File: src/rtl/i2s_pkg.sv
// Shared constants and types for the I2S receiver.
package i2s_pkg;

  localparam int unsigned DATA_W_DEF = 24;

  localparam logic LEFT  = 1'b0;
  localparam logic RIGHT = 1'b1;

  typedef enum logic [1:0] {
    SYNC  = 2'd0,
    SHIFT = 2'd1,
    HOLD  = 2'd2
  } state_e;

endpackage

File: src/rtl/i2s_sync.sv
// Multi-stage synchronizer: one edge-detected input plus W plain inputs
// delayed by the same number of stages so they line up with the strobe.
module i2s_sync #(
  parameter int unsigned SYNC_STAGES = 2,
  parameter int unsigned W           = 2
) (
  input  logic         clk,
  input  logic         rst_n,
  input  logic         edge_i,
  input  logic [W-1:0] data_i,
  output logic [W-1:0] data_o,
  output logic         rise_c
);

  // One extra stage on the edge path holds the previous synced value.
  logic [SYNC_STAGES:0]          edge_q, edge_d;
  logic [SYNC_STAGES-1:0][W-1:0] data_q, data_d;

  always_comb begin
    edge_d = {edge_q[SYNC_STAGES-1:0], edge_i};
    data_d = {data_q[SYNC_STAGES-2:0], data_i};
  end

  always_ff @(posedge clk or negedge rst_n) begin
    if (!rst_n) begin
      edge_q <= '0;
      data_q <= '0;
    end else begin
      edge_q <= edge_d;
      data_q <= data_d;
    end
  end

  assign data_o = data_q[SYNC_STAGES-1];
  assign rise_c = edge_q[SYNC_STAGES-1] & ~edge_q[SYNC_STAGES];

endmodule

File: src/rtl/i2s_rx.sv
// I2S stereo receiver: captures DATA_W-bit left/right words from an
// asynchronous codec bus and presents them as a valid/ready pair.
module i2s_rx
  import i2s_pkg::*;
#(
  parameter int unsigned DATA_W      = DATA_W_DEF,
  parameter int unsigned SYNC_STAGES = 2
) (
  input  logic              clk,
  input  logic              rst_n,
  input  logic              bclk_i,
  input  logic              lrclk_i,
  input  logic              sdata_i,
  input  logic              en_i,
  input  logic              clr_i,
  input  logic              ready_i,
  output logic              valid_o,
  output logic [DATA_W-1:0] data_l_o,
  output logic [DATA_W-1:0] data_r_o,
  output logic              overflow_o,
  output logic              frame_err_o
);

  localparam logic [DATA_W-1:0] MSB_BIT = {1'b1, {(DATA_W-1){1'b0}}};

  logic       bclk_rise_c;
  logic [1:0] ws_sd_s;
  logic       lr_s, sd_s;

  i2s_sync #(
    .SYNC_STAGES(SYNC_STAGES),
    .W          (2)
  ) u_sync (
    .clk   (clk),
    .rst_n (rst_n),
    .edge_i(bclk_i),
    .data_i({lrclk_i, sdata_i}),
    .data_o(ws_sd_s),
    .rise_c(bclk_rise_c)
  );

  assign lr_s = ws_sd_s[1];
  assign sd_s = ws_sd_s[0];

  state_e            state_q, state_d;
  logic              chan_q, chan_d;
  logic              prev_lr_q, prev_lr_d;
  logic [DATA_W-1:0] mask_q, mask_d;
  logic [DATA_W-1:0] shift_q, shift_d;
  logic [DATA_W-1:0] left_q, left_d;
  logic              left_ok_q, left_ok_d;
  logic              valid_q, valid_d;
  logic [DATA_W-1:0] data_l_q, data_l_d;
  logic [DATA_W-1:0] data_r_q, data_r_d;
  logic              ovf_q, ovf_d;
  logic              ferr_q, ferr_d;

  logic              delay_c, word_done_c, pair_c, set_ferr_c;
  logic [DATA_W-1:0] shifted_c, word_c;

  always_comb begin
    state_d     = state_q;
    chan_d      = chan_q;
    prev_lr_d   = prev_lr_q;
    mask_d      = mask_q;
    shift_d     = shift_q;
    left_d      = left_q;
    left_ok_d   = left_ok_q;
    valid_d     = valid_q;
    data_l_d    = data_l_q;
    data_r_d    = data_r_q;
    ovf_d       = clr_i ? 1'b0 : ovf_q;
    ferr_d      = clr_i ? 1'b0 : ferr_q;
    word_done_c = 1'b0;
    pair_c      = 1'b0;
    set_ferr_c  = 1'b0;
    word_c      = shift_q;
    delay_c     = bclk_rise_c && (lr_s != prev_lr_q);
    shifted_c   = sd_s ? (shift_q | mask_q) : shift_q;

    if (bclk_rise_c) prev_lr_d = lr_s;

    if (!en_i) begin
      state_d   = SYNC;
      left_ok_d = 1'b0;
    end else if (bclk_rise_c) begin
      unique case (state_q)
        SYNC: begin
          if (delay_c && lr_s == LEFT) begin
            state_d = SHIFT;
            chan_d  = LEFT;
            mask_d  = MSB_BIT;
            shift_d = '0;
          end
        end
        SHIFT: begin
          if (delay_c) begin
            // Short slot: bits not yet captured are already zero.
            word_done_c = 1'b1;
            word_c      = shift_q;
            set_ferr_c  = 1'b1;
            chan_d      = lr_s;
            mask_d      = MSB_BIT;
            shift_d     = '0;
          end else begin
            shift_d = shifted_c;
            mask_d  = mask_q >> 1;
            if (mask_q[0]) begin
              word_done_c = 1'b1;
              word_c      = shifted_c;
              state_d     = HOLD;
            end
          end
        end
        HOLD: begin
          if (delay_c) begin
            state_d = SHIFT;
            chan_d  = lr_s;
            mask_d  = MSB_BIT;
            shift_d = '0;
          end
        end
        default: state_d = SYNC;
      endcase
    end

    if (word_done_c) begin
      if (chan_q == LEFT) begin
        left_d    = word_c;
        left_ok_d = 1'b1;
      end else if (left_ok_q) begin
        pair_c    = 1'b1;
        left_ok_d = 1'b0;
      end
    end

    if (set_ferr_c) ferr_d = 1'b1;

    // Output handshake: a completed pair overwrites only a free or draining slot.
    if (valid_q && ready_i) valid_d = 1'b0;
    if (pair_c) begin
      if (!valid_q || ready_i) begin
        valid_d  = 1'b1;
        data_l_d = left_q;
        data_r_d = word_c;
      end else begin
        ovf_d = 1'b1;
      end
    end
  end

  always_ff @(posedge clk or negedge rst_n) begin
    if (!rst_n) begin
      state_q   <= SYNC;
      chan_q    <= LEFT;
      prev_lr_q <= 1'b0;
      mask_q    <= '0;
      shift_q   <= '0;
      left_q    <= '0;
      left_ok_q <= 1'b0;
      valid_q   <= 1'b0;
      data_l_q  <= '0;
      data_r_q  <= '0;
      ovf_q     <= 1'b0;
      ferr_q    <= 1'b0;
    end else begin
      state_q   <= state_d;
      chan_q    <= chan_d;
      prev_lr_q <= prev_lr_d;
      mask_q    <= mask_d;
      shift_q   <= shift_d;
      left_q    <= left_d;
      left_ok_q <= left_ok_d;
      valid_q   <= valid_d;
      data_l_q  <= data_l_d;
      data_r_q  <= data_r_d;
      ovf_q     <= ovf_d;
      ferr_q    <= ferr_d;
    end
  end

  assign valid_o     = valid_q;
  assign data_l_o    = data_l_q;
  assign data_r_o    = data_r_q;
  assign overflow_o  = ovf_q;
  assign frame_err_o = ferr_q;

endmodule

File: config.mk
export PLATFORM = ihp-sg13g2
export DESIGN_NAME = i2s_rx
export DESIGN_NICKNAME = d
export VERILOG_FILES = /design/src/rtl/i2s_pkg.sv /design/src/rtl/i2s_sync.sv /design/src/rtl/i2s_rx.sv
export SDC_FILE = /design/constraint.sdc
export NUM_CORES = 1
export LEC_CHECK = 0
export ABC_AREA = 1
export BUFFER_PORTS_ARGS = -buffer_cell sg13g2_buf_2
export CAP_MARGIN = 20
export CELL_PAD_IN_SITES_DETAIL_PLACEMENT = 2
export CELL_PAD_IN_SITES_GLOBAL_PLACEMENT = 2
export CORE_ASPECT_RATIO = 1.4
export CORE_MARGIN = 17
export CORE_UTILIZATION = 42
export DETAILED_ROUTE_END_ITERATION = 10
export PLACE_DENSITY_LB_ADDON = 0.1
export RECOVER_POWER = 100
export SLEW_MARGIN = 20
export SYNTH_ARGS = -nofsm -noshare
export SYNTH_HDL_FRONTEND = slang
export SYNTH_SLANG_ARGS = --single-unit
File: constraint.sdc
create_clock -name clk -period 1.8 [get_ports clk]
set_input_delay 0.18 -clock clk [delete_from_list [all_inputs] [get_ports clk]]
set_output_delay 0.18 -clock clk [all_outputs]
set_load 0.005 [all_outputs]
; ---- Word-level counts from Yosys, hierarchy flattened
; Index checks and enable logic that the tools add are counted.
[word_totals]
ff_bits = 135
input_bits = 8
out_inout_bits = 51
[op_classes]
n_eq_ne = 11
n_mux = 48
bitwise_logic = 5
reduce_logical = 15
[op_table]
columns = operator, count
row1 = $mux 24, 12
row2 = $pmux 24 s3, 2
row3 = $mux 1, 26
row4 = $or 24x24->24, 1
row5 = $reduce_and 5->1, 3
row6 = $mux 2, 6
row7 = $ne 3x3->1 const B, 4
row8 = $pmux 2 s3, 1
row9 = $ne 2x1->1 const B, 2
row10 = $ne 2x2->1 const B, 2
row11 = $reduce_and 2->1, 2
row12 = $reduce_bool 2->1, 2
row13 = $logic_and 1x1->1, 3
row14 = $not 1->1, 3
row15 = $reduce_bool 3->1, 1
row16 = $eq 2x1->1 const B, 1
row17 = $eq 2x2->1 const B, 1
row18 = $logic_not 2->1, 1
row19 = $pmux 1 s2, 1
row20 = $reduce_or 2->1, 1
row21 = $and 1x1->1, 1
row22 = $logic_not 1->1, 1
row23 = $logic_or 1x1->1, 1
row24 = $ne 1x1->1, 1

; ---- Depth between registers and ports, before layout
; Gate-level depths: netlist of the first run.
[logic_depth]
word_depth = 9
depth_mapped = 11

; ---- Hierarchy
; Synthesis of the first run repeated with hierarchy kept, for this count alone.
[hier_totals]
hier_cells = 683
area_unflattened_um2 = 10839.2
[by_module_without_submodules]
columns = mod, n_inst, cells_per_inst, area_each_um2, seq_area_each_um2
row1 = i2s_rx, 1, 674, 10478.2, 6270.6
row2 = i2s_sync, 1, 9, 361.1, 342.9

; ---- Worst setup path before layout of the first run
; Ideal clock, no wire load.
[synth_timing]
path_type = reg2reg
startpoint = reg state_q[0]
endpoint = reg data_l_q[10] (netlist: data_l_o[10])
arrival_ps = 1009
required_time_ps = 1684
slack_ps = 674
path_stages_with_launch = 12
path_buffers = 3
cell_sequence = dfrbpq_1 buf_8 nand3_1 nor2_1 nand2_2 inv_2 nand3_1 nor2b_2 buf_8 buf_8 nand2_1 nand2_1
[synth_via]
elab_chain_len = 6
[synth_rtl]
columns = item, line_no
row1 = "start, declared", i2s_rx.sv:45  ; state_e state_q, state_d;
row2 = "start signal, assigned", i2s_rx.sv:167  ; state_q <= state_d;
row3 = $eq 2x1->1, i2s_rx.sv:87  ; unique case (state_q)
row4 = $mux 1, i2s_rx.sv:87
row5 = $mux 1, i2s_rx.sv:86  ; end else if (bclk_rise_c) begin
row6 = $mux 1, i2s_rx.sv:83  ; if (!en_i) begin
row7 = $mux 1, i2s_rx.sv:127  ; if (word_done_c) begin
row8 = $reduce_and 2->1 (no line), n/a
row9 = "end signal, assigned", i2s_rx.sv:175  ; data_l_q <= data_l_d;
row10 = "end, declared", i2s_rx.sv:53  ; logic [DATA_W-1:0] data_l_q, data_l_d;
; No other way between the ends.
; A chain may end at the register's enable or synchronous reset.

; ---- Worst setup path after layout of the first run
[layout_timing]
startpoint = reg state_q[0]
endpoint = reg data_r_q[23] (netlist: data_r_o[23])
[layout_via]
elab_chain_len = 6
[layout_rtl]
columns = item, line_no
row1 = $eq 2x1->1 *, i2s_rx.sv:87
row2 = $mux 1, i2s_rx.sv:87
row3 = $mux 1, i2s_rx.sv:86
row4 = $mux 1, i2s_rx.sv:83
row5 = $mux 1, i2s_rx.sv:127
row6 = $reduce_and 2->1 (no line), n/a
row7 = "end signal, assigned", i2s_rx.sv:176  ; data_r_q <= data_r_d;
row8 = "end, declared", i2s_rx.sv:54  ; logic [DATA_W-1:0] data_r_q, data_r_d;
; Mark *: on every way between the ends. The rest lies on a longest branch, timed or not.

==> out/qor.json, run 1 <==
{
  "synth": {
    "synth.avg_cell_area_um2": 16.91,
    "synthesis.nets": 622,
    "mapped_area_mm2": 0.01038,
    "yosys.area.top_type_share_pct": 63.70,
    "synth_most_common_cell": "sg13g2_nand2_1",
    "sequential_element_share_of_the_synthesized_area_pct": 63.70,
    "post_synth_inst_count": 614,
    "synthesis_warning_total": 1,
    "yosys_most_used_dff": "sg13g2_dfrbpq_1",
    "synth-seq-cells": 135,
    "netlist_top_cells_area": "sg13g2_dfrbpq_1 64%, sg13g2_nand2_1 16%, sg13g2_nand3_1 4.5%",
    "synth_largest_area_cell": "sg13g2_dfrbpq_1",
    "yosys-top-cells-count": "234 x sg13g2_nand2_1, 135 x sg13g2_dfrbpq_1, 58 x sg13g2_inv_1, 52 x sg13g2_nand3_1, 50 x sg13g2_o21ai_1",
    "yosysUniqueCellTypes": 20
  },
  "die": {
    "core_region_area_mm2": 0.02404,
    "die-height_um": 220.0,
    "taps": 0,
    "initial_utilization_pct": 43.19,
    "ios": 59,
    "dieArea_mm2": 0.03672,
    "core.rowCount": 48,
    "die_width_um": 166.9
  },
  "finish": {
    "insertedDiodeCount": 0,
    "nets": 776,
    "layout-drive-gt1-share_pct": 7.633,
    "area.growth.synth_to_final_pct": 21.60
  },
  "placed_design": {
    "post-dp-hpwl_mm": 15.23,
    "buffer_ports.inserted": 58,
    "gp_routability_congestion": 0.4755
  },
  "clock_tree": {
    "max-clock-path-buffers": 3,
    "clkTransAtPathRegs_ns": 0.02,
    "cts_max_level": 5,
    "clkSinkCount": 135,
    "cts_tree": "built",
    "postCtsSetupRepairBufs": 0,
    "post_cts_resized": 0,
    "clk_root_buffer_cell": "sg13g2_buf_8",
    "worstSkewPairLatency_ns": 0.37,
    "cts_inserted_buffers": 49
  },
  "setup_path": {
    "critical_path_required_ns": 2.05,
    "critical_path_class": "flip-flop to flip-flop",
    "cp-start-kind": "flip-flop",
    "worstSetupEndpointType": "flip-flop",
    "worstPathArrival_ns": 1.76,
    "timing.critical_path.fanout_max": 8
  },
  "sta": {
    "relSlewSlack_pct": 90.47,
    "fmax_ghz": 0.6593,
    "timing_hold_violations_final": 0,
    "finalCriticalPeriod_ns": 1.517,
    "clock-skew-final_ns": 0.005984,
    "tns_ns": 0,
    "setup-violations-final": 0,
    "timing.final.crit_share_pct": 84.26,
    "finalMaxSlewViolations": 0,
    "worst_pin_slew_ns": 0.2388,
    "setup_repair_after_global_routing_missed_its_margin": "false",
    "fanout_violations": 1
  },
  "route": {
    "postRouteWirelength_mm": 20.46,
    "wire_per_inst_um": 26.47,
    "detailroute.via_count": 4434,
    "detail_route.iter0.violations": 163,
    "routed_via_density": 5.736,
    "route.layer.metal2.wl_mm": 11.79,
    "drc": 0,
    "drt-pass1-iter-count": 4,
    "drt.antenna.violating_nets": 0,
    "metal4WireLength_um": 78,
    "top_layer": "Metal4",
    "metal3_length_mm": 8.595
  },
  "power_and_ir_drop": {
    "p_total_mw": 10.01,
    "pd_cells_mw_per_mm2": 792.6,
    "power.static_leakage_nw": 771.1,
    "maximum_vdd_ir_drop_mv": 11.39
  },
  "grt": {
    "grt_pass1_wl_mm": 33.08,
    "grtUsageTotal_pct": 7.841,
    "grt_max_degree": 17,
    "global_route.overflow_total": 0,
    "grt_pass1_vias": 5076,
    "antenna_found_initial": 0
  },
  "outcome": {
    "violated_checks": "fanout limit",
    "outcome": "complete, but fails checks"
  },
  "job": {
    "max-cap-violations": 0
  },
  "min_path": {
    "min-delay-path-class": "primary input to flip-flop"
  }
}
state kept, by name, summed over array words and instances, names as in the netlist:
name,flops
prev_lr_q,1
frame_err_o,1
left_ok_q,1
mask_q,24
chan_q,1
data_r_o,24
overflow_o,1
valid_o,1
u_sync.data_d,2
shift_q,24
u_sync.data_o,2
u_sync.edge_q,3
data_l_o,24
left_q,24
state_q,2
worst paths after layout:
kind | end | slack [ns] | cells after the start | start
setup / recovery | data_r_o[23]$_DFFE_PN0P_ | 0.28 | 10 | state_q[0]$_DFFE_PN0P_
hold / removal | valid_o$_DFF_PN0_ | 0.07 | 3 | ready_i
setup reg to reg | data_r_o[23]$_DFFE_PN0P_ | 0.28 | 10 | state_q[0]$_DFFE_PN0P_
hold reg to reg | u_sync.data_o[0]$_DFF_PN0_ | 0.19 | 0 | u_sync.data_d[2]$_DFF_PN0_
max in group asynchronous | data_r_o[18]$_DFFE_PN0P_ | 0.92 | 4 | rst_n
min in group asynchronous | u_sync.data_o[0]$_DFF_PN0_ | 0.21 | 2 | rst_n
layer usage:
layer | vias to the layer above | GRT usage (%)
Metal1 | 2370 | -
Metal2 | 2050 | 20.99
Metal3 | 14 | 11.57
Metal4 | 0 | 0
Metal5 | - | 0
cells by family (layout without fill, tap and decap cells):
kind of cell / count (synthesis) / after routing / synth area share [%]
AO/OA/AOI/OAI: 78 / 78 / 6.833
XOR/XNOR: 1 / 1 / 0.1398
buffers and inverters: 93 / 252 / 6.606
flip-flops: 135 / 135 / 63.70
multiplexers: 1 / 1 / 0.1748
AND/OR/NAND/NOR: 306 / 306 / 22.54
cell usage in the layout (no fill, tap or decap), types with 7 or more instances in the layout:
cell and count:
sg13g2_a21oi_1 27, sg13g2_buf_1 124, sg13g2_buf_2 7, sg13g2_dfrbpq_1 135, sg13g2_nand3_1 52, sg13g2_inv_1 66, sg13g2_nand2_1 235, sg13g2_nor2_1 11
sg13g2_o21ai_1 50, sg13g2_buf_16 16, sg13g2_buf_8 34
per-stage QoR:
step                      instances  hold slack, ns  setup slack [ns]  cell area [µm²]  utilization (%)
final                           773         0.06799            0.2833            12620            52.52
after global routing            773         0.07036           0.07633            12620            52.52
after global placement          712          0.1856            0.3552            11120            46.27
after floorplan                 614          0.1836            0.6745            10380                -
after detailed placement        712          0.1865            0.2700            11120            46.27
after CTS                       773         0.04631            0.2572            12750            53.03
report_power, final:
group	internal [mW]	total, mW	switching [mW]
Sequential	5.14	5.40	0.260
Clock	2.64	3.72	1.08
Combinational	0.321	0.884	0.563
Total	8.11	10.0	1.90
critical path, stage by stage, from the launching register on:
cell             delay [ns]
sg13g2_dfrbpq_1        0.25
sg13g2_nand3_1         0.17
sg13g2_nor2_1          0.10
sg13g2_nand2_1         0.12
sg13g2_inv_1           0.07
sg13g2_nand3_1         0.15
sg13g2_nor2b_2         0.14
sg13g2_buf_8           0.12
sg13g2_buf_1           0.15
sg13g2_nand2_1         0.10
sg13g2_nand2_1         0.04
what timing repair did:
item,CTS,global route
setup endpoints to repair,0,0
hold buffers,5,0
endpoints found under the hold margin,5,0
layout make-up:
class / instances / area [µm²]
fill: 1509 / 11410
sequential: 135 / 6613
multi-input combinational: 386 / 3079
clock buffer: 49 / 1504
timing repair buffer: 137 / 1069
inverter: 59 / 321.1
clock inverter: 7 / 38.10
Power figures use the tool's default switching activity.
==> run 2, diff against run 1 <==
CORE_UTILIZATION = 35   (was 42)
clock period = 1.35 ns   (was 1.8 ns; I/O delays follow)
==> out/qor.json, run 2 (synthesis gave the netlist of run 1 again) <==
{
  "finish": {
    "area.growth.synth_to_final_pct": 26.95,
    "mostFrequentLayoutCells": "232 x sg13g2_nand2_1, 133 x sg13g2_dfrbpq_1, 111 x sg13g2_buf_1, 63 x sg13g2_inv_1, 52 x sg13g2_nand3_1",
    "nets": {"value": 803, "change": "+3.5%"},
    "post-route-cell-area": {"value": 0.01318, "unit": "mm²", "change": "+4.4%"},
    "layout-drive-gt1-share": {"value": 14.00, "unit": "%", "change": "+6.4 points"},
    "final_common_cell": "sg13g2_nand2_1",
    "fillers": {"value": 1892, "change": "+25%"},
    "multi_input_area": {"value": 0.003110, "unit": "mm²", "change": "+1.0%"},
    "seq_area": {"value": 0.006617, "unit": "mm²", "change": "about the same"},
    "insertedDiodeCount": {"value": 0, "change": "unchanged"}
  },
  "sta": {
    "worst_pin_slew": {"value": 0.2562, "unit": "ns", "change": "+0.01733 ns"},
    "relSlewSlack": {"value": 89.78, "unit": "%", "change": "-0.69 points"},
    "timing_hold_violations_final": {"value": 0, "change": "unchanged"},
    "worst_hold_slack": {"value": 0.07014, "unit": "ns", "change": "+0.002155 ns"},
    "clock-skew-final": {"value": 0.007924, "unit": "ns", "change": "+0.001940 ns"},
    "tns": {"value": 0, "unit": "ns", "change": "unchanged"},
    "fmax": {"value": 0.7805, "unit": "GHz", "change": "+18%"},
    "timing.final.crit_share": {"value": 94.90, "unit": "%", "change": "+11 points"},
    "setup_repair_after_global_routing_missed_its_margin": "true",
    "finalMaxSlewViolations": {"value": 0, "change": "unchanged"},
    "finalCriticalPeriod": {"value": 1.281, "unit": "ns", "change": "-0.2355 ns"},
    "fanout_violations": {"value": 1, "change": "unchanged"},
    "setup-violations-final": {"value": 0, "change": "unchanged"}
  },
  "route": {
    "top_layer": "Metal4",
    "postRouteWirelength": {"value": 21.41, "unit": "mm", "change": "+4.6%"},
    "wire_per_inst": {"value": 26.76, "unit": "µm", "change": "+1.1%"},
    "detail_route.iter0.violations": {"value": 186, "change": "+14%"},
    "drc": {"value": 0, "change": "unchanged"},
    "route.layer.metal2.wl": {"value": 12.01, "unit": "mm", "change": "+1.9%"},
    "metal4WireLength": {"value": 34, "unit": "µm", "change": "-56%"},
    "detailroute.via_count": {"value": 4612, "change": "+4.0%"},
    "drt.antenna.violating_nets": {"value": 0, "change": "unchanged"},
    "routed_via_density": {"value": 5.765, "change": "+0.50%"},
    "metal3_length": {"value": 9.360, "unit": "mm", "change": "+8.9%"},
    "drt-pass1-iter-count": {"value": 4, "change": "unchanged"}
  },
  "die": {
    "core_region_area": {"value": 0.02904, "unit": "mm²", "change": "+21%"},
    "die_width": {"value": 179.6, "unit": "µm", "change": "+7.6%"},
    "die-height": {"value": 237.8, "unit": "µm", "change": "+8.1%"},
    "dieArea": {"value": 0.04270, "unit": "mm²", "change": "+16%"},
    "ios": {"value": 59, "change": "unchanged"},
    "taps": {"value": 0, "change": "unchanged"},
    "core.rowCount": {"value": 53, "change": "+10%"},
    "initial_utilization": {"value": 35.75, "unit": "%", "change": "-7.4 points"}
  },
  "grt": {
    "antenna_found_initial": {"value": 0, "change": "unchanged"},
    "grt_pass1_vias": {"value": 5268, "change": "+3.8%"},
    "grt_pass1_wl": {"value": 34.16, "unit": "mm", "change": "+3.3%"},
    "grt_max_degree": {"value": 17, "change": "unchanged"},
    "grtUsageTotal": {"value": 6.857, "unit": "%", "change": "-0.98 points"},
    "global_route.overflow_total": {"value": 0, "change": "unchanged"}
  },
  "power_and_ir_drop": {
    "pd_cells": {"value": 1019, "unit": "mW/mm²", "change": "+29%"},
    "clockPowerShare": {"value": 37.1, "unit": "%", "change": "about the same"},
    "p_switching": {"value": 2.571, "unit": "mW", "change": "+35%"},
    "p_comb_share": {"value": 9.3, "unit": "%", "change": "+0.5 points"},
    "seq_power_share": {"value": 53.6, "unit": "%", "change": "-0.4 points"},
    "power.static_leakage": {"value": 1055, "unit": "nW", "change": "+37%"},
    "maximum_vdd_ir_drop": {"value": 21.10, "unit": "mV", "change": "+85%"},
    "internal-power": {"value": 10.86, "unit": "mW", "change": "+34%"},
    "net_sw_share": {"value": 19.15, "unit": "%", "change": "+0.17 points"}
  },
  "placed_design": {
    "gp_routability_congestion": {"value": 0.4827, "change": "+1.5%"},
    "buffer_ports.inserted": {"value": 58, "change": "unchanged"},
    "place_area": {"value": 0.01136, "unit": "mm²", "change": "+2.1%"},
    "post-dp-hpwl": {"value": 15.62, "unit": "mm", "change": "+2.6%"}
  },
  "setup_path": {
    "worstSetupEndpointType": "flip-flop",
    "critical-path-slowest-cell": "sg13g2_dfrbpq_2",
    "crit_path_cell_chain": "inv_2, nand3_1, buf_2, nor3_2, nand2_2, buf_4, buf_8, o21ai_1, buf_2, nand2_1, nand2_1",
    "critical_path_class": "flip-flop to flip-flop",
    "critical_path_required": {"value": 1.60, "unit": "ns", "change": "-0.45 ns"},
    "timing.critical_path.fanout_max": {"value": 7, "change": "-1"},
    "cp-start-kind": "flip-flop",
    "worstPathArrival": {"value": 1.53, "unit": "ns", "change": "-0.23 ns"},
    "critical_path.max_stage_delay": {"value": 0.18, "unit": "ns", "change": "-0.07 ns"}
  },
  "clock_tree": {
    "clkSinkCount": {"value": 135, "change": "unchanged"},
    "cts_max_level": {"value": 5, "change": "unchanged"},
    "cts_inserted_buffers": {"value": 49, "change": "unchanged"},
    "max-clock-path-buffers": {"value": 3, "change": "unchanged"},
    "worstSkewPairLatency": {"value": 0.37, "unit": "ns", "change": "about the same"},
    "clk_root_buffer_cell": "sg13g2_buf_8",
    "cts_tree": "built",
    "clkTransAtPathRegs": {"value": 0.03, "unit": "ns", "change": "about the same"}
  },
  "job": {
    "max-cap-violations": {"value": 0, "change": "unchanged"}
  },
  "min_path": {
    "min-delay-path-class": "primary input to flip-flop"
  },
  "outcome": {
    "violated_checks": "fanout limit",
    "outcome": "complete, but fails checks"
  }
}
## run 2: worst paths after layout
kind	endpoint	start	slack, ns	depth (start not counted)
max in group asynchronous	mask_q[16]$_DFFE_PN0P_	rst_n	0.39	4
min in group asynchronous	mask_q[6]$_DFFE_PN0P_	rst_n	0.11	1
hold reg to reg	u_sync.data_o[0]$_DFF_PN0_	u_sync.data_d[2]$_DFF_PN0_	0.19	0
setup / recovery	data_r_o[18]$_DFFE_PN0P_	state_q[1]$_DFFE_PN0P_	0.07	11
hold / removal	left_ok_q$_DFF_PN0_	en_i	0.07	4
setup reg to reg	data_r_o[18]$_DFFE_PN0P_	state_q[1]$_DFFE_PN0P_	0.07	11
## run 2: per-layer routing
layer / vias to the layer above / GRT usage (%)
Metal2: 2187 / 16.87
Metal3: 14 / 11.03
Metal5: - / 0
Metal1: 2411 / -
Metal4: 0 / 0
## run 2: timing repair
item                                    in CTS  in global routing
gates resized for setup                      0                 42
hold buffers                                 4                  0
endpoints found under the setup margin      10                113
pin swaps                                    1                 15
setup buffers                                3                 10
endpoints found under the hold margin        5                  0
## run 2: per-stage QoR
stage / utilization (%) / total power, mW / setup WS, ns / instances
floorplan: - / 7.935 / 0.2245 / 614
detailed placement: 39.12 / 8.454 / -0.02619 / 727
global route: 45.38 / 13.98 / -0.04728 / 800
finish: 45.38 / 13.43 / 0.06880 / 800
CTS: 44.76 / 13.51 / 0.003650 / 790
global placement: 39.12 / 8.381 / 0.01846 / 727
## run 2: area by class of cell
cell class	instances	share of cell area, %
Sequential cell	135	50.21
Multi-Input combinational cell	386	23.60
Timing Repair Buffer	164	12.02
Clock buffer	49	11.41
Inverter	59	2.478
Clock inverter	7	0.2891
## run 2: critical path, delay by kind of cell (launching register included)
family | cells | cell delay, ns
simple gates | 5 | 0.45
buf+inv | 5 | 0.44
flops | 1 | 0.18
compound gates | 1 | 0.10
## run 2: power by group through the flow
stage	clock network, mW	logic [mW]	registers, mW
final	4.99	1.24	7.20
after global routing	5.26	1.45	7.27
after CTS	5.06	1.25	7.20
after detailed placement	0	1.21	7.24
after global placement	0	1.16	7.22
after floorplan	0	0.799	7.14
==> run 3, diff against run 2 <==
BUFFER_PORTS_ARGS = unset   (was -buffer_cell sg13g2_buf_2)
DONT_BUFFER_PORTS = 1   (was unset)
==> out/qor.json, run 3 (synthesis gave the netlist of run 1 again) <==
{
  "route": {
    "drt.antenna.violating_nets": {"value": 0, "change": "unchanged"},
    "detail_route.iter0.violations": {"value": 149, "change": "-20%"},
    "drt-pass1-iter-count": {"value": 4, "change": "unchanged"},
    "postRouteWirelength": {"value": 20.54, "unit": "mm", "change": "-4.1%"},
    "drc": {"value": 0, "change": "unchanged"},
    "wire_per_inst": {"value": 28.45, "unit": "µm", "change": "+6.3%"},
    "routed_via_density": {"value": 5.848, "change": "+1.4%"},
    "detailroute.via_count": {"value": 4222, "change": "-8.5%"}
  },
  "grt": {
    "grt_pass1_wl": {"value": 32.05, "unit": "mm", "change": "-6.2%"},
    "global_route_metal2_utilization": {"value": 16.05, "unit": "%", "change": "-0.82 points"},
    "grt_max_degree": {"value": 86, "change": "+69"},
    "grt_busiest_layer": "Metal2",
    "metal4_usage": {"value": 0, "unit": "%", "change": "unchanged"},
    "global_route.overflow_total": {"value": 0, "change": "unchanged"},
    "use_metal3": {"value": 10.45, "unit": "%", "change": "-0.59 points"},
    "antenna_found_initial": {"value": 0, "change": "unchanged"},
    "grtUsageTotal": {"value": 6.509, "unit": "%", "change": "-0.35 points"},
    "grt_pass1_vias": {"value": 4795, "change": "-9.0%"}
  },
  "finish": {
    "nets": {"value": 725, "change": "-9.7%"},
    "layoutNonFillerInstCount": {"value": 722, "change": "-9.8%"},
    "mostFrequentLayoutCells": "232 x sg13g2_nand2_1, 134 x sg13g2_dfrbpq_1, 64 x sg13g2_inv_1, 52 x sg13g2_nand3_1, 50 x sg13g2_o21ai_1",
    "seq_area": {"value": 0.006615, "unit": "mm²", "change": "about the same"},
    "area.growth.synth_to_final_pct": 20.50,
    "layout-drive-gt1-share": {"value": 13.43, "unit": "%", "change": "-0.57 points"},
    "multi_input_area": {"value": 0.003114, "unit": "mm²", "change": "+0.12%"},
    "postLayoutCoreUtil": {"value": 43.08, "unit": "%", "change": "-2.3 points"},
    "insertedDiodeCount": {"value": 0, "change": "unchanged"},
    "post-route-cell-area": {"value": 0.01251, "unit": "mm²", "change": "-5.1%"},
    "fillers": {"value": 1893, "change": "+0.053%"},
    "final_common_cell": "sg13g2_nand2_1"
  },
  "placed_design": {
    "post-dp-hpwl": {"value": 13.96, "unit": "mm", "change": "-11%"},
    "buffer_ports.inserted": {"value": 0, "change": "-100%"},
    "numPlacedInstances": {"value": 641, "change": "-12%"},
    "gp_routability_congestion": {"value": 0.4830, "change": "about the same"},
    "place_area": {"value": 0.01055, "unit": "mm²", "change": "-7.1%"}
  },
  "sta": {
    "finalMaxSlewViolations": {"value": 0, "change": "unchanged"},
    "fanout_violations": {"value": 1, "change": "unchanged"},
    "relSlewSlack": {"value": 90.77, "unit": "%", "change": "+0.99 points"},
    "timing.final.crit_share": {"value": 94.32, "unit": "%", "change": "-0.58 points"},
    "setup-violations-final": {"value": 0, "change": "unchanged"},
    "worst_hold_slack": {"value": -0.09481, "unit": "ns", "change": "-0.1649 ns"},
    "worst_pin_slew": {"value": 0.2314, "unit": "ns", "change": "-0.02475 ns"},
    "clock-skew-final": {"value": 0.007250, "unit": "ns", "change": "-0.0006739 ns"},
    "fmax": {"value": 0.7853, "unit": "GHz", "change": "+0.61%"},
    "tns": {"value": 0, "unit": "ns", "change": "unchanged"},
    "timing_hold_violations_final": {"value": 83, "change": "+83"},
    "finalCriticalPeriod": {"value": 1.273, "unit": "ns", "change": "-0.007814 ns"}
  },
  "power_and_ir_drop": {
    "maximum_vdd_ir_drop": {"value": 16.73, "unit": "mV", "change": "-21%"},
    "power.static_leakage": {"value": 1093, "unit": "nW", "change": "+3.6%"},
    "pd_cells": {"value": 1068, "unit": "mW/mm²", "change": "+4.8%"}
  },
  "die": {
    "taps": {"value": 0, "change": "unchanged"},
    "initial_utilization": {"value": 35.75, "unit": "%", "change": "unchanged"},
    "die_width": {"value": 179.6, "unit": "µm", "change": "unchanged"},
    "dieArea": {"value": 0.04270, "unit": "mm²", "change": "unchanged"},
    "die-height": {"value": 237.8, "unit": "µm", "change": "unchanged"},
    "core_region_area": {"value": 0.02904, "unit": "mm²", "change": "unchanged"},
    "ios": {"value": 59, "change": "unchanged"},
    "core.rowCount": {"value": 53, "change": "unchanged"}
  },
  "setup_path": {
    "critical_path_class": "flip-flop to flip-flop",
    "cp-start-kind": "flip-flop",
    "r2r_start": "u_sync.data_o[1]$_DFF_PN0_",
    "critical_path.max_stage_delay": {"value": 0.21, "unit": "ns", "change": "+0.03 ns"},
    "crit_path_cell_chain": "xnor2_1, nand2_1, nand2_2, inv_2, nand4_1, buf_4, buf_2, buf_4, nand2_1, nand2_1",
    "most_frequent_cell_on_the_critical_path": "sg13g2_nand2_1",
    "r2r-end": "data_r_o[12]$_DFFE_PN0P_",
    "critical_path_required": {"value": 1.60, "unit": "ns", "change": "about the same"},
    "worstSetupEndpointType": "flip-flop",
    "beginning_of_the_critical_path": "u_sync.data_o[1]$_DFF_PN0_",
    "critical-path-slowest-cell": "sg13g2_xnor2_1",
    "worstPathArrival": {"value": 1.52, "unit": "ns", "change": "about the same"},
    "r2r.worst_path.cells": {"value": 10, "change": "-1"},
    "timing.critical_path.fanout_max": {"value": 8, "change": "+1"},
    "rrSetupSlack": {"value": 0.08, "unit": "ns", "change": "about the same"}
  },
  "clock_tree": {
    "worstSkewPairLatency": {"value": 0.37, "unit": "ns", "change": "about the same"},
    "cts_inserted_buffers": {"value": 49, "change": "unchanged"},
    "cts_tree": "built",
    "max-clock-path-buffers": {"value": 3, "change": "unchanged"},
    "cts_max_level": {"value": 5, "change": "unchanged"},
    "clkTransAtPathRegs": {"value": 0.02, "unit": "ns", "change": "about the same"},
    "clk_root_buffer_cell": "sg13g2_buf_8",
    "clkSinkCount": {"value": 135, "change": "unchanged"}
  },
  "outcome": {
    "outcome": "complete, but fails checks",
    "violated_checks": "hold timing, fanout limit"
  },
  "min_path": {
    "min-delay-path-class": "primary input to asynchronous set/reset pin"
  },
  "job": {
    "max-cap-violations": {"value": 0, "change": "unchanged"}
  }
}
run 3: cell types whose count changed in the layout (fill, tap and decap cells not counted), moves of 2 or more:
| cell | delta |
|---|---|
| sg13g2_buf_4 | +3 |
| sg13g2_buf_16 | -2 |
| sg13g2_buf_2 | -11 |
| sg13g2_buf_8 | -4 |
| sg13g2_dlygate4sd3_1 | +4 |
| sg13g2_buf_1 | -68 |
run 3: stage by stage:
step / hold slack, ns / total power, mW / worst slack [ns]
floorplan: 0.1672 / 7.935 / 0.2245
global placement: 0.1674 / 8.292 / 0.01190
detailed placement: 0.1674 / 8.367 / -0.04811
CTS: 0.01341 / 13.45 / 0.001634
global route: 0.009110 / 13.92 / -0.06069
finish: -0.09481 / 13.36 / 0.07662
run 3: worst max-delay path by stage:
stage,slack (ns),endpoint,cells after the start
finish,0.08,data_r_o[12]$_DFFE_PN0P_,10
global route,-0.06,data_l_o[17]$_DFFE_PN0P_,9
CTS,0.002,left_q[3]$_DFFE_PN0P_,1
detailed placement,-0.05,data_l_o[4]$_DFFE_PN0P_,11
global placement,0.01,data_r_o[4]$_DFFE_PN0P_,11
floorplan,0.22,data_l_o[10]$_DFFE_PN0P_,11
run 3: cell type report:
type	instances	area share [%]
Clock buffer	49	12.02
Inverter	59	2.596
Clock inverter	7	0.3046
Timing Repair Buffer	86	7.310
Multi-Input combinational cell	386	24.89
Sequential cell	135	52.88
run 3: where the power goes:
group	internal, mW	switching, mW
Combinational	0.445	0.711
Clock	3.52	1.46
Sequential	6.86	0.354
Total	10.8	2.53
run 3: layer usage:
metal   part of all wire, %  wire, µm
Metal2                   55     11390
Metal3                   45      9147
Metal4                0.019         4
Metal5                    0         0
run 3: what timing repair did:
action                     CTS  global route
hold buffers                 8             0
hold endpoints to repair    49             0
gates resized for setup      2            36
setup buffers                2             7
pin swaps                    1             5
setup endpoints to repair   44           109
run 3: worst max-delay path: cells and delay by family, from the launching register on:
kind,cells,cell delay (ns)
flops,1,0.20
xor+xnor,1,0.21
simple gates,5,0.37
buf+inv,4,0.39
